--- src/rtl/crc_stream_engine.sv ---
// crc_stream_engine: parametrised streaming CRC engine with valid/ready input and start/done result.
// Optional feature macro: CRC_CHECK_EN adds the RESIDUE parameter and the crc_ok output.
// Ports:
//   clock        rising-edge system clock
//   reset        synchronous active-low reset
//   start_port   begin a new frame (accepted in IDLE and FINAL)
//   data         input word, byte 0 = data[7:0] processed first
//   data_valid   input word valid
//   data_last    final word of the frame
//   data_keep    byte enables, only honoured on the last beat
//   data_ready   engine accepts a word this cycle
//   busy         frame in progress
//   done_port    one-cycle pulse when return_port is updated
//   return_port  final CRC (register XOR XOR_OUT), held until the next done_port
//   crc_ok       residue match, registered with done_port (CRC_CHECK_EN only)
module crc_stream_engine #(
    parameter int          DATA_W    = 8,
    parameter int          CRC_W     = 32,
    parameter logic [31:0] POLY      = 32'h04C11DB7,
    parameter logic [31:0] INIT      = 32'hFFFFFFFF,
    parameter logic [31:0] XOR_OUT   = 32'hFFFFFFFF,
    parameter int          LSB_FIRST = 1
`ifdef CRC_CHECK_EN
    ,
    parameter logic [31:0] RESIDUE   = 32'hDEBB20E3
`endif
) (
    input  logic                clock,
    input  logic                reset,
    input  logic                start_port,
    input  logic [DATA_W-1:0]   data,
    input  logic                data_valid,
    input  logic                data_last,
    input  logic [DATA_W/8-1:0] data_keep,
    output logic                data_ready,
    output logic                busy,
    output logic                done_port,
    output logic [CRC_W-1:0]    return_port
`ifdef CRC_CHECK_EN
    ,
    output logic                crc_ok
`endif
);
    localparam int NB = DATA_W / 8;
    localparam logic [1:0] IDLE  = 2'd0;
    localparam logic [1:0] RUN   = 2'd1;
    localparam logic [1:0] FINAL = 2'd2;

    function automatic logic [CRC_W-1:0] reflect(input logic [CRC_W-1:0] v);
        logic [CRC_W-1:0] r;
        for (int i = 0; i < CRC_W; i++) r[i] = v[CRC_W-1-i];
        return r;
    endfunction

    localparam logic [CRC_W-1:0] P      = POLY[CRC_W-1:0];
    localparam logic [CRC_W-1:0] RP     = reflect(POLY[CRC_W-1:0]);
    localparam logic [CRC_W-1:0] INIT_V = INIT[CRC_W-1:0];
    localparam logic [CRC_W-1:0] XO_V   = XOR_OUT[CRC_W-1:0];

    // Serial bitwise CRC over the first n bytes of w, fully unrolled into one cycle.
    function automatic logic [CRC_W-1:0] update(input logic [CRC_W-1:0] c_in,
                                                input logic [DATA_W-1:0] w, input int n);
        logic [CRC_W-1:0] c;
        logic fb;
        c = c_in;
        for (int b = 0; b < NB; b++) begin
            if (b < n) begin
                for (int i = 0; i < 8; i++) begin
                    if (LSB_FIRST != 0) begin
                        fb = c[0] ^ w[8*b+i];
                        c  = (c >> 1) ^ (fb ? RP : '0);
                    end else begin
                        fb = c[CRC_W-1] ^ w[8*b+7-i];
                        c  = (c << 1) ^ (fb ? P : '0);
                    end
                end
            end
        end
        return c;
    endfunction

    logic [1:0]       state;
    logic [CRC_W-1:0] crc_reg;
    int               nbytes;

    // Last beat: bytes up to the first cleared keep bit; anything beyond is dropped.
    always_comb begin
        nbytes = NB;
        if (data_last) begin
            for (int b = NB - 1; b >= 0; b--) if (!data_keep[b]) nbytes = b;
        end
    end

    assign data_ready = state == RUN;
    assign busy       = state != IDLE;

    always_ff @(posedge clock) begin
        if (!reset) begin
            state       <= IDLE;
            crc_reg     <= INIT_V;
            return_port <= '0;
            done_port   <= 1'b0;
`ifdef CRC_CHECK_EN
            crc_ok      <= 1'b0;
`endif
        end else begin
            done_port <= state == FINAL;
            case (state)
                IDLE: begin
                    if (start_port) begin
                        crc_reg <= INIT_V;
                        state   <= RUN;
                    end
                end
                RUN: begin
                    if (data_valid) begin
                        crc_reg <= update(crc_reg, data, nbytes);
                        if (data_last) state <= FINAL;
                    end
                end
                FINAL: begin
                    return_port <= crc_reg ^ XO_V;
`ifdef CRC_CHECK_EN
                    crc_ok      <= crc_reg == RESIDUE[CRC_W-1:0];
`endif
                    if (start_port) crc_reg <= INIT_V;
                    state <= start_port ? RUN : IDLE;
                end
                default: state <= IDLE;
            endcase
        end
    end
endmodule
--- config.mk ---
export PLATFORM = ihp-sg13g2
export DESIGN_NAME = crc_stream_engine
export DESIGN_NICKNAME = d
export VERILOG_FILES = /design/src/rtl/crc_stream_engine.sv
export SDC_FILE = /design/constraint.sdc
export NUM_CORES = 1
export LEC_CHECK = 0
export BUFFER_PORTS_ARGS = -buffer_cell sg13g2_buf_2
export CORE_ASPECT_RATIO = 0.5
export CORE_MARGIN = 20
export CORE_UTILIZATION = 50
export CTS_BUF_LIST = sg13g2_buf_2
export CTS_CLUSTER_SIZE = 8
export DETAILED_ROUTE_END_ITERATION = 8
export PLACE_DENSITY_LB_ADDON = 0.25
export SETUP_SLACK_MARGIN = 0.02
export SLEW_MARGIN = 20
export SYNTH_ARGS = -nofsm -noshare
export SYNTH_HDL_FRONTEND = slang
export SYNTH_SLANG_ARGS = --single-unit
--- constraint.sdc ---
create_clock -name clock -period 1.61 [get_ports clock]
set_input_delay 0.322 -clock clock [delete_from_list [all_inputs] [get_ports clock]]
set_output_delay 0.322 -clock clock [all_outputs]
set_load 0.01 [all_outputs]
# ---- Word-level counts from Yosys, hierarchy flattened
# Index checks and enable logic that the tools add are counted.
dict set report totals {
  latchBits 0
  mem_bits_ro 0
  ramBits 0
  word_cells 54
  ff_bits 67
  in_bits 14
  mem_count 0
}
dict set report op_classes {
  addsub 0
  mux 19
  n_reduce_logical 6
  shift 0
  eq_ne 7
  mul 0
  bitwise_logic 17
  div_mod_pow 0
  n_lt_le_gt_ge 1
}
# operator n
set ops {}
lappend ops {{$mux W32} 12}
lappend ops {{$xor A31 B32 Y32} 8}
lappend ops {{$pmux W32 S2} 1}
lappend ops {{$lt A1 B32 Y1 const A} 1}
lappend ops {{$not A32 Y32} 1}
lappend ops {{$xor A1 B1 Y1} 8}
lappend ops {{$mux W2} 3}
lappend ops {{$ne A2 B2 Y1 const B} 3}
lappend ops {{$pmux W2 S3} 1}
lappend ops {{$ne A2 B1 Y1 const B} 2}
lappend ops {{$reduce_and A4 Y1} 1}
lappend ops {{$reduce_bool A2 Y1} 2}
lappend ops {{$reduce_and A3 Y1} 1}
lappend ops {{$eq A2 B1 Y1 const B} 1}
lappend ops {{$eq A2 B2 Y1 const B} 1}
lappend ops {{$logic_not A2 Y1} 1}
lappend ops {{$mux W1} 2}
lappend ops {{$reduce_or A2 Y1} 1}

# ---- Logic depth before layout (Yosys ltp)
# Gate-level depths: netlist (run 1).
dict set report depth {
  ltp_word 27
  ltp_mapped 6
}

# ---- Worst setup path before layout (run 1)
# Ideal clock, no wire load.
dict set report synth_path {
  path_type {input -> register}
  from {input port data[0]}
  to {register crc_reg[29]}
  n_path_buf 0
  required_ns 1.481
  arrival_time_ns 1.328
  cell_stages 5
  setup_slack_ns 0.153
  path_cell_list {xnor2_1 xnor2_1 xnor2_1 xnor2_1 a22oi_1}
}
dict set report synth_via {
  elab_chain_cells 15
}
# element line_no
set synth_rtl {}
lappend synth_rtl {{start, declared} 31} ;# input logic [DATA_W-1:0] data,
lappend synth_rtl {{$xor A1 B1 Y1} 70} ;# fb = c[0] ^ w[8*b+i];
lappend synth_rtl {{$mux W32} 71} ;# c = (c >> 1) ^ (fb ? RP : '0);
lappend synth_rtl {{$xor A31 B32 Y32 (6 in series)} 71}
lappend synth_rtl {{$xor A1 B1 Y1} 70}
lappend synth_rtl {{$mux W32} 71}
lappend synth_rtl {{$xor A31 B32 Y32 (2 in series)} 71}
lappend synth_rtl {{$mux W32} 67} ;# if (b < n) begin
lappend synth_rtl {{$mux W32} 116} ;# if (data_valid) begin
lappend synth_rtl {{$pmux W32 S2} 108} ;# case (state)
lappend synth_rtl {{end signal, assigned} 117} ;# crc_reg <= update(crc_reg, data, nbytes);
lappend synth_rtl {{end, declared} 83} ;# logic [CRC_W-1:0] crc_reg;
# No other way between the ends. The select of a mux whose other input is x is not followed.
# A chain may end at the register's enable or synchronous reset.

# ---- Worst setup path in the final report (run 1)
dict set report layout_path {
  from {register state[0]}
  to {register crc_reg[27]}
}
dict set report layout_via {
  elab_chain_cells 4
  word_cells_on_any_way 10
  classes_between {eq/ne (5); mux (1); reduce/logical (4)}
}
# element line_no
set layout_rtl {}
lappend layout_rtl {{start, declared} 82} ;# logic [1:0] state;
lappend layout_rtl {{start signal, assigned} 127} ;# state <= start_port ? RUN : IDLE;
lappend layout_rtl {{$eq A2 B2 Y1 / $logic_not A2 Y1 (equally long branches)} 108}
lappend layout_rtl {{$reduce_or A2 Y1 (no source line)} n/a}
lappend layout_rtl {{$ne A2 B1 Y1 (no source line) / $reduce_bool A2 Y1 (equally long branches)} n/a}
lappend layout_rtl {{$reduce_and A4 Y1 (no source line)} n/a}
# Parallel ways exist; a longest one is shown, timed or not.

==> flow_metrics.tcl, run 1 <==
set metrics [dict create \
    grt_antenna_before_repair 0 \
    first_pass_iters 4 \
    max_freq_ghz 0.752 \
    drv_slew 0 \
    drt_drc_violations_left 0 \
    first_global_vias 2797 \
    ys_ff_latch 67 \
    final_layout_size_suffix_gt1_share_pct 13.1 \
    numPlacedInstances 490 \
    setup.worst_path.end_class "register" \
    floorplan.die.height_um 118 \
    avgSynthCellArea_um2 17.2 \
    synthToLayoutAreaGrowth_pct 22.0 \
    compound_gate_portion_of_the_synthesized_area_pct 10.2 \
    detailroute.wirelength.metal3_mm 5.91 \
    nets 523 \
    detail-route-antenna-nets 0 \
    h-tree-depth 4 \
    grt_setup_unrepaired "false" \
    final_min_period_over_clock_period_pct 82.6 \
    buffer_ports.inserted 48 \
    cts_buffers 17 \
    clock_path_buffers 2 \
    wl_metal2_mm 5.16 \
    synth_simple_gate_area_share_pct 14.1 \
    post_cts_repair_setup_buffers 0 \
    clock-sinks 67 \
    total_power_per_unit_cell_area_nw_per_um2 444 \
    metal4_wirelength_um 72 \
    arrival_ns 1.52 \
    routed_wire_length_per_instance_um 21.4 \
    yosys.area_share.xor_xnor_pct 17.3 \
    global_route.usage.total_pct 6.74 \
    worst-endpoint-required_ns 1.80 \
    antenna_cells 0 \
    die_w_um 195 \
    p_leak_nw 268 \
    post_synth_instance_area_um2 6040 \
    number_of_hold_violations_in_the_final_report 0 \
    floorplan.die_area_um2 23000 \
    clk_pin_slew_worst_paths_ns 0.06 \
    synthDistinctLibCells 19 \
    std_cell_rows 19 \
    max_slew_margin_pct 90.5 \
    floorplan.tapcells 0 \
    fin_crit_ns 1.33 \
    max_cap_violations 0 \
    gr-total-overflow 0 \
    dp.final_hpwl_mm 9.06 \
    setup_viol_count_final 0 \
    cp-start-kind "register" \
    drt-initial-drc-count 102 \
    peakVddDrop_v 0.00783 \
    worst_hold_slack_ns 0.167 \
    postSynthCellCount 351 \
    vias_per_cell 4.99 \
    initial_utilization_pct 54.2 \
    final-instance-count-excl-fill 520 \
    hold_path.class "in -> reg" \
    crit_path_max_fanout 8 \
    fp.coreArea_um2 11100 \
    synthMuxAreaShare_pct 0 \
    fanout_violations 1 \
    pin_count 49 \
    timing.setup.tns_ns 0 \
    clock_latency_ns 0.33 \
    synth.yosys.warnings 1 \
    worst-slew-pin-transition_ns 0.239 \
    gp_routability_congestion 0.549 \
    grt_first_pass_wirelength_mm 17.5 \
    cts_tree "done" \
    failed_checks "fanout limit" \
    wirelength_routed_mm 11.1 \
    path_class "reg -> reg" \
    cts.repair.resized 0 \
    top_layer "Metal4" \
    vias 2595 \
    synth.yosys.seq_area_share_pct 54.3 \
    cts_hold_repair.buffers 0 \
    outcome "finished with violations" \
    timing.clock.skew_ns 0.0105 \
    synth_comb_area_leader "XOR/XNOR gates" \
    clock_tree.root_cell "sg13g2_buf_2" \
    pin_count_of_the_biggest_net_entering_global_routing 17 \
]
## cell type report
class	count	area, µm²
fill	572	3760
sequential	67	3280
multi-input combinational	246	2510
timing repair buffer	93	773
tie	67	486
clock buffer	17	154
inverter	17	92.5
clock inverter	13	70.8
## stage by stage
step           util [%]  cell area, µm²  total power, mW  setup slack, ns
5_1_grt            66.2            7370             3.41            0.204
2_1_floorplan         -            6520             2.57            0.153
3_5_place_dp       64.2            7150             2.69            0.180
4_1_cts            66.2            7370             3.29            0.302
6_report           66.2            7370             3.27            0.281
3_3_place_gp       64.2            7150             2.68            0.190
## kinds of logic (layout without fill, tap and decap cells)
group,Yosys count,count (layout)
AOI/OAI and AO/OA,65,65
xor gates and xnor gates,72,72
buffers and inverters,37,140
DFF,67,67
other,1,67
and+or+nand+nor,109,109
## worst max-delay path, cell delays in order, from the launching register on
cell and delay [ns]:
sg13g2_dfrbpq_1 0.21, sg13g2_nor2b_1 0.20, sg13g2_and3_1 0.25, sg13g2_nor3_1 0.06, sg13g2_buf_1 0.15, sg13g2_buf_1 0.18
sg13g2_a22oi_1 0.14
## where the power goes
part	switching (mW)	internal (mW)
logic	0.252	0.199
registers	0.0243	2.18
clock network	0.385	0.229
## cell usage after synthesis
| master | n | share of area, % |
|---|---|---|
| sg13g2_xnor2_1 | 64 | 15 |
| sg13g2_nor3_1 | 16 | 2.4 |
| sg13g2_nor2b_1 | 2 | 0.30 |
| sg13g2_xor2_1 | 8 | 1.9 |
| sg13g2_nor2_1 | 80 | 9.6 |
| sg13g2_nand3_1 | 2 | 0.30 |
| sg13g2_a21oi_1 | 34 | 5.1 |
| sg13g2_and4_1 | 1 | 0.24 |
| sg13g2_and2_1 | 1 | 0.15 |
| sg13g2_or2_1 | 1 | 0.15 |
| sg13g2_a22oi_1 | 16 | 2.9 |
| sg13g2_and3_1 | 1 | 0.21 |
| sg13g2_buf_1 | 20 | 2.4 |
| sg13g2_nand2_1 | 2 | 0.24 |
| sg13g2_tiehi | 1 | 0.12 |
| sg13g2_dfrbpq_1 | 67 | 54 |
| sg13g2_inv_1 | 17 | 1.5 |
| sg13g2_o21ai_1 | 15 | 2.3 |
| sg13g2_nand2b_1 | 3 | 0.45 |
## placed cells by master (no fill, tap or decap)
| master | instances |
|---|---|
| sg13g2_a21oi_1 | 34 |
| sg13g2_a22oi_1 | 16 |
| sg13g2_and2_1 | 1 |
| sg13g2_and3_1 | 1 |
| sg13g2_and4_1 | 1 |
| sg13g2_buf_1 | 42 |
| sg13g2_buf_2 | 67 |
| sg13g2_buf_4 | 1 |
| sg13g2_dfrbpq_1 | 67 |
| sg13g2_inv_1 | 30 |
| sg13g2_nand2_1 | 2 |
| sg13g2_nand2b_1 | 3 |
| sg13g2_nand3_1 | 2 |
| sg13g2_nor2_1 | 80 |
| sg13g2_nor2b_1 | 2 |
| sg13g2_nor3_1 | 16 |
| sg13g2_o21ai_1 | 15 |
| sg13g2_or2_1 | 1 |
| sg13g2_tiehi | 67 |
| sg13g2_xnor2_1 | 64 |
| sg13g2_xor2_1 | 8 |
## metal layers
metal   up-vias  track usage [%]
Metal3       22             13.0
Metal5        -                0
Metal4        0                0
Metal2     1120             14.0
Metal1     1453                -
## final timing paths
| check | startpoint | to | slack (ns) | cells past startpoint |
|---|---|---|---|---|
| worst max-delay path | state[0] | crc_reg[27] | 0.28 | 6 |
| worst min-delay path | reset | crc_reg[1] | 0.17 | 2 |
| worst max register to register | state[0] | crc_reg[27] | 0.28 | 6 |
| worst min register to register | return_port[22] | return_port[22] | 0.31 | 2 |
(Power assumes the default switching activity.)
==> run 2: changes to the inputs <==
- ABC_AREA: default -> 1
- clock period: 1.61 -> 1.2 ns (I/O delays scaled with it)
==> flow_metrics.tcl, run 2 <==
set metrics [dict create \
    prevailing_post_synth_register_cell "sg13g2_dfrbpq_1" \
    outcome "finished with violations" \
    synth.yosys.seq_area_share_pct 51.9 \
    r2r_setup_slack_ns -0.11 \
    vias 3308 \
    clock_latency_ns 0.35 \
    seq_area_um2 3290 \
    worst_hold_startpoint "data_valid" \
    hold_path.class "in -> reg" \
    clock_tree.root_cell "sg13g2_buf_2" \
    synthToLayoutAreaGrowth_pct 33.2 \
    mostFrequentLayoutCells "sg13g2_buf_1, sg13g2_buf_2, sg13g2_a21oi_1" \
    clock_path_buffers 2 \
    cell_int_power_mw 3.99 \
    setup_viol_count_final 20 \
    initial_utilization_pct 52.8 \
    peakVddDrop_v 0.00945 \
    clk_pin_slew_worst_paths_ns 0.08 \
    clock-sinks 67 \
    ys_ff_latch 67 \
    max_cap_violations 0 \
    fp.coreArea_um2 12000 \
    multi_input_comb_area_um2 2800 \
    worst_hold_path.num_cells 3 \
    crit_path_top_delay_cell "sg13g2_dfrbpq_2" \
    cp_num_buf_inv 4 \
    synth_area_leaders "sg13g2_dfrbpq_1, sg13g2_a21oi_1, sg13g2_o21ai_1" \
    max_slew_margin_pct 91.5 \
    regToRegStartpoint "crc_reg[4]" \
    grt_antenna_before_repair 0 \
    p_leak_nw 268 \
    crit_path_max_fanout 3 \
    worst_hold_slack_ns 0.0888 \
    nets 632 \
    critical_path.max_stage_delay_ns 0.22 \
    setup.worst_path.end_class "register" \
    h-tree-depth 4 \
    worstSetupStartpoint "crc_reg[4]" \
    detail-route-antenna-nets 0 \
    arrival_ns 1.52 \
    worst_slack_ns -0.105 \
    total_switching_power_mw 1.38 \
    wirelength_routed_mm 14.1 \
    synth_common_cells "sg13g2_a21oi_1, sg13g2_o21ai_1, sg13g2_dfrbpq_1" \
    p_clk_share_pct 16.0 \
    worst_path_dominant_cell_family "buffers and inverters" \
    pin_count_of_the_biggest_net_entering_global_routing 17 \
    final_layout_size_suffix_gt1_share_pct 21.1 \
    postSynthCellCount 386 \
    critical_path.most_common_cell "sg13g2_xnor2_1" \
    comb_power_share_pct 25.5 \
    failed_checks "fanout limit, setup timing" \
    path_class "reg -> reg" \
    routed_wire_length_per_instance_um 22.4 \
    floorplan.tapcells 0 \
    timing.clock.skew_ns 0.0245 \
    fin_crit_ns 1.31 \
    post_dp_cell_area_um2 7810 \
    post_synth_instance_area_um2 6320 \
    buffer_ports.inserted 48 \
    first_pass_iters 4 \
    synth.yosys.warnings 1 \
    layout.cells.most_common "sg13g2_buf_1" \
    drv_slew 0 \
    gp_routability_congestion 0.482 \
    timing.setup.tns_ns -1.01 \
    synthDistinctLibCells 24 \
    die_w_um 199 \
    grt_setup_unrepaired "true" \
    cts_tree "done" \
    max_freq_ghz 0.766 \
    worst-endpoint-required_ns 1.42 \
    grt_first_pass_wirelength_mm 21.1 \
    first_global_vias 3342 \
    worst-slew-pin-transition_ns 0.214 \
    n_fill_cell 593 \
    p_seq_share_pct 58.5 \
    drt_drc_violations_left 0 \
    number_of_hold_violations_in_the_final_report 0 \
    synth_most_common_cell "sg13g2_a21oi_1" \
    r2r_cells 11 \
    synth_top_area_share_pct 51.9 \
    cts_buffers 17 \
    cp-start-kind "register" \
    antenna_cells 0 \
    total_power_per_unit_cell_area_nw_per_um2 638 \
    drt-initial-drc-count 173 \
    preCtsSetupSlack_ns -0.217 \
    fanout_violations 1 \
    dp.final_hpwl_mm 10.7 \
    vias_per_cell 5.26 \
    final-instance-count-excl-fill 629 \
    switching_share_pct 25.7 \
    pin_count 49 \
    numPlacedInstances 570 \
    std_cell_rows 20 \
    final_min_period_over_clock_period_pct 109 \
    worstPathCellList "xnor2_1 -> buf_1 -> xnor2_1 -> buf_2 -> buf_2 -> xnor2_1 -> inv_1 -> nand2b_1 -> nand3_1 -> o21ai_1 -> nand2_1" \
    avgSynthCellArea_um2 16.4 \
    area_of_all_placed_cells_without_fillers_um2 8420 \
    synth_area_leader "sg13g2_dfrbpq_1" \
    gr-total-overflow 0 \
    floorplan.die_area_um2 23800 \
    global_route.usage.total_pct 7.97 \
    floorplan.die.height_um 119 \
    cp_num_cells 11 \
]
[run 2: cell types whose count changed in the layout (fill, tap and decap cells not counted), sizes merged, moves of 15 or more]
cell | before | now
o21ai | 15 | 68
a21oi | 34 | 70
nor2 | 80 | 9
a22oi | 16 | 1
nand2 | 2 | 49
xnor2 | 64 | 35
buf | 110 | 185
[run 2: kinds of logic after synthesis]
kind of cell | synth area share, %
compound gates | 20.1
buf+inv | 4.88
simple gates | 12.2
xor+xnor | 10.8
flops | 51.9
other cells | 0.115
[run 2: worst register-to-register path, delay by kind of cell (launching register included)]
family,cells,stage delay (ns)
buffers and inverters,4,0.40
AND/OR/NAND/NOR,3,0.17
flip-flops,1,0.22
AO/OA/AOI/OAI,1,0.05
XOR/XNOR,3,0.33
[run 2: worst paths after layout]
kind	endpoint
max	crc_reg[24]
min	state[1]
max reg2reg	crc_reg[24]
min reg2reg	return_port[27]
[run 2: metal layers]
| layer | global-route usage [%] | routed length [µm] |
|---|---|---|
| Metal5 | 0 | 39 |
| Metal4 | 0 | 371 |
| Metal3 | 14.6 | 7060 |
| Metal2 | 17.6 | 6640 |
[run 2: per-stage QoR]
stage	utilization, %	power, mW
finish	70.3	5.37
floorplan	-	3.90
detailed placement	65.2	4.33
global placement	65.2	4.30
global route	70.3	5.59
CTS	69.1	5.25
[run 2: final cells by class]
| cell class | count | area share [%] |
|---|---|---|
| clock buffer | 17 | 1.83 |
| clock inverter | 13 | 0.841 |
| inverter | 17 | 1.42 |
| multi-input combinational | 280 | 33.2 |
| sequential | 67 | 39.2 |
| tie | 67 | 5.78 |
| timing repair buffer | 168 | 17.7 |
[run 2: power groups by stage]
stage                     Sequential (mW)  Clock (mW)  Combinational (mW)
after floorplan                      3.16           0               0.744
after global placement               3.18           0                1.12
after detailed placement             3.18           0                1.14
after CTS                            3.14       0.876                1.24
after global routing                 3.14       0.973                1.47
final                                3.14       0.861                1.37
[run 2: what timing repair did]
action / 4_1_cts / 5_1_grt
setup endpoints to repair: 23 / 32
setup buffers: 21 / 14
resized for setup: 21 / 21
pin swaps: 23 / 35
hold buffers: 0 / 0
==> run 3: changes to the inputs <==
--- a/config.mk
+++ b/config.mk
@@ -8,5 +8,5 @@
 export ABC_AREA = 1
 export BUFFER_PORTS_ARGS = -buffer_cell sg13g2_buf_2
-export CORE_ASPECT_RATIO = 0.5
+export CORE_ASPECT_RATIO = 1.5
 export CORE_MARGIN = 20
 export CORE_UTILIZATION = 50
==> constraint.sdc (replaced) <==
create_clock -name clock -period 1.2 [get_ports clock]
set_input_delay 0.18 -clock clock [delete_from_list [all_inputs] [get_ports clock]]
set_output_delay 0.18 -clock clock [all_outputs]
set_load 0.01 [all_outputs]
==> flow_metrics.tcl, run 3 (same netlist as run 2, synthesis figures left out) <==
set metrics [dict create \
    outcome "finished with violations" \
    failed_checks "fanout limit, setup timing" \
    h-tree-depth 4 \
    buffer_ports.inserted 48 \
    gp_routability_congestion 0.514 \
    path_class "reg -> reg" \
    n_fill_cell 573 \
    worst_slack_ns -0.103 \
    cts_buffers 17 \
    critical_path.max_stage_delay_ns 0.20 \
    global_route.usage.total_pct 8.28 \
    pin_count 49 \
    cp_num_buf_inv 2 \
    crit_path_max_fanout 2 \
    clk_pin_slew_worst_paths_ns 0.06 \
    hold_path.class "in -> reg" \
    grt_setup_unrepaired "true" \
    cts_tree "done" \
    detail-route-antenna-nets 0 \
    worst_path_dominant_cell_family "XOR/XNOR gates" \
    drv_slew 0 \
    detailroute.wirelength.metal3_mm 5.09 \
    peakVddDrop_v 0.00580 \
    worst-slew-pin-transition_ns 0.199 \
    vias_per_cell 5.47 \
    vias 3453 \
    max_slew_margin_pct 92.1 \
    first_pass_iters 4 \
    r2r_setup_slack_ns -0.10 \
    p_leak_nw 273 \
    grt_first_pass_wirelength_mm 21.2 \
    number_of_hold_violations_in_the_final_report 0 \
    clock_latency_ns 0.32 \
    routed_wire_length_per_instance_um 22.3 \
    layout.cells.most_common "sg13g2_buf_2" \
    clock_tree.root_cell "sg13g2_buf_2" \
    floorplan.die_area_um2 23400 \
    antenna_cells 0 \
    dp.final_hpwl_mm 10.7 \
    initial_utilization_pct 52.4 \
    drt_drc_violations_left 0 \
    floorplan.tapcells 0 \
    max_cap_violations 0 \
    clock_path_buffers 2 \
    total_power_per_unit_cell_area_nw_per_um2 632 \
    floorplan.die.height_um 178 \
    die_w_um 132 \
    std_cell_rows 35 \
    mostFrequentLayoutCells "sg13g2_buf_2, sg13g2_buf_1, sg13g2_o21ai_1, sg13g2_a21oi_1, sg13g2_tiehi" \
    setup.worst_path.end_class "register" \
    cp-start-kind "register" \
    clock-sinks 67 \
    preCtsSetupSlack_ns -0.189 \
    pin_count_of_the_biggest_net_entering_global_routing 17 \
    drt-initial-drc-count 253 \
    arrival_ns 1.51 \
    setup_viol_count_final 10 \
    worstPathCellList "xnor2_1 -> buf_2 -> xor2_1 -> xnor2_1 -> buf_1 -> xnor2_1 -> a21oi_1 -> nand2b_1 -> nand2_1" \
    timing.clock.skew_ns 0.0107 \
    synthToLayoutAreaGrowth_pct 35.3 \
    worst-endpoint-required_ns 1.41 \
    max_freq_ghz 0.768 \
    fanout_violations 1 \
    first_global_vias 3228 \
    wl_metal2_mm 7.88 \
    final_min_period_over_clock_period_pct 109 \
    metal4_wirelength_mm 1.06 \
    wirelength_routed_mm 14.1 \
    nets 634 \
    crit_path_top_delay_cell "sg13g2_dfrbpq_2" \
    fp.coreArea_um2 12100 \
    layout.core_utilization_pct 70.9 \
    fin_crit_ns 1.30 \
    final_layout_size_suffix_gt1_share_pct 23.5 \
    grt_antenna_before_repair 0 \
    critical_path.most_common_cell "sg13g2_xnor2_1" \
    gr-total-overflow 0 \
]
run 3: cell count changes in the layout (fill, tap and decap cells not counted), sizes merged:
cell / before / now
buf: 185 / 187
run 3: per-layer routing:
layer	vias up	share of wire [%]	track usage [%]
Metal1	1766	-	-
Metal2	1556	56	23.5
Metal3	127	36	10.7
Metal4	4	7.5	0.834
Metal5	-	0.17	0
run 3: final cells by class:
| class | instances | area, µm² | share of cell area [%] |
|---|---|---|---|
| Clock buffer | 17 | 154 | 1.80 |
| Sequential cell | 67 | 3290 | 38.5 |
| Tie cell | 67 | 486 | 5.69 |
| Timing Repair Buffer | 170 | 1620 | 18.9 |
| Multi-Input combinational cell | 280 | 2810 | 32.9 |
| Clock inverter | 13 | 70.8 | 0.827 |
| Inverter | 17 | 116 | 1.36 |
run 3: stage by stage:
stage	power, mW	instances	instance area [µm²]	TNS, ns	hold WS [ns]
6_report	5.41	631	8550	-0.341	0.0565
5_1_grt	5.65	631	8550	-1.70	0.00963
4_1_cts	5.22	616	8160	-0.115	0.0160
3_5_place_dp	4.31	565	7720	-1.81	0.269
3_3_place_gp	4.27	565	7720	-0.816	0.262
2_1_floorplan	3.91	452	6820	-0.238	0.246
run 3: worst paths after layout:
path         cells past startpoint         endpoint        start
min reg2reg                      1  return_port[12]  crc_reg[12]
min                              3         state[1]   data_valid
max                              9      crc_reg[23]   crc_reg[4]
max reg2reg                      9      crc_reg[23]   crc_reg[4]
run 3: power breakdown:
| group | switching, mW | internal, mW |
|---|---|---|
| registers | 0.0772 | 3.06 |
| logic | 0.761 | 0.677 |
| clock network | 0.524 | 0.307 |
run 3: timing repair:
item | 4_1_cts | 5_1_grt
hold buffers | 0 | 0
setup buffers | 22 | 19
pin swaps | 25 | 43
gates resized for setup | 18 | 46
setup endpoints to repair | 29 | 38
run 3: worst reg2reg max path, stage by stage, from the launching register on:
cell	delay, ns
sg13g2_dfrbpq_2	0.20
sg13g2_xnor2_1	0.12
sg13g2_buf_2	0.12
sg13g2_xor2_1	0.15
sg13g2_xnor2_1	0.20
sg13g2_buf_1	0.13
sg13g2_xnor2_1	0.11
sg13g2_a21oi_1	0.09
sg13g2_nand2b_1	0.05
sg13g2_nand2_1	0.04
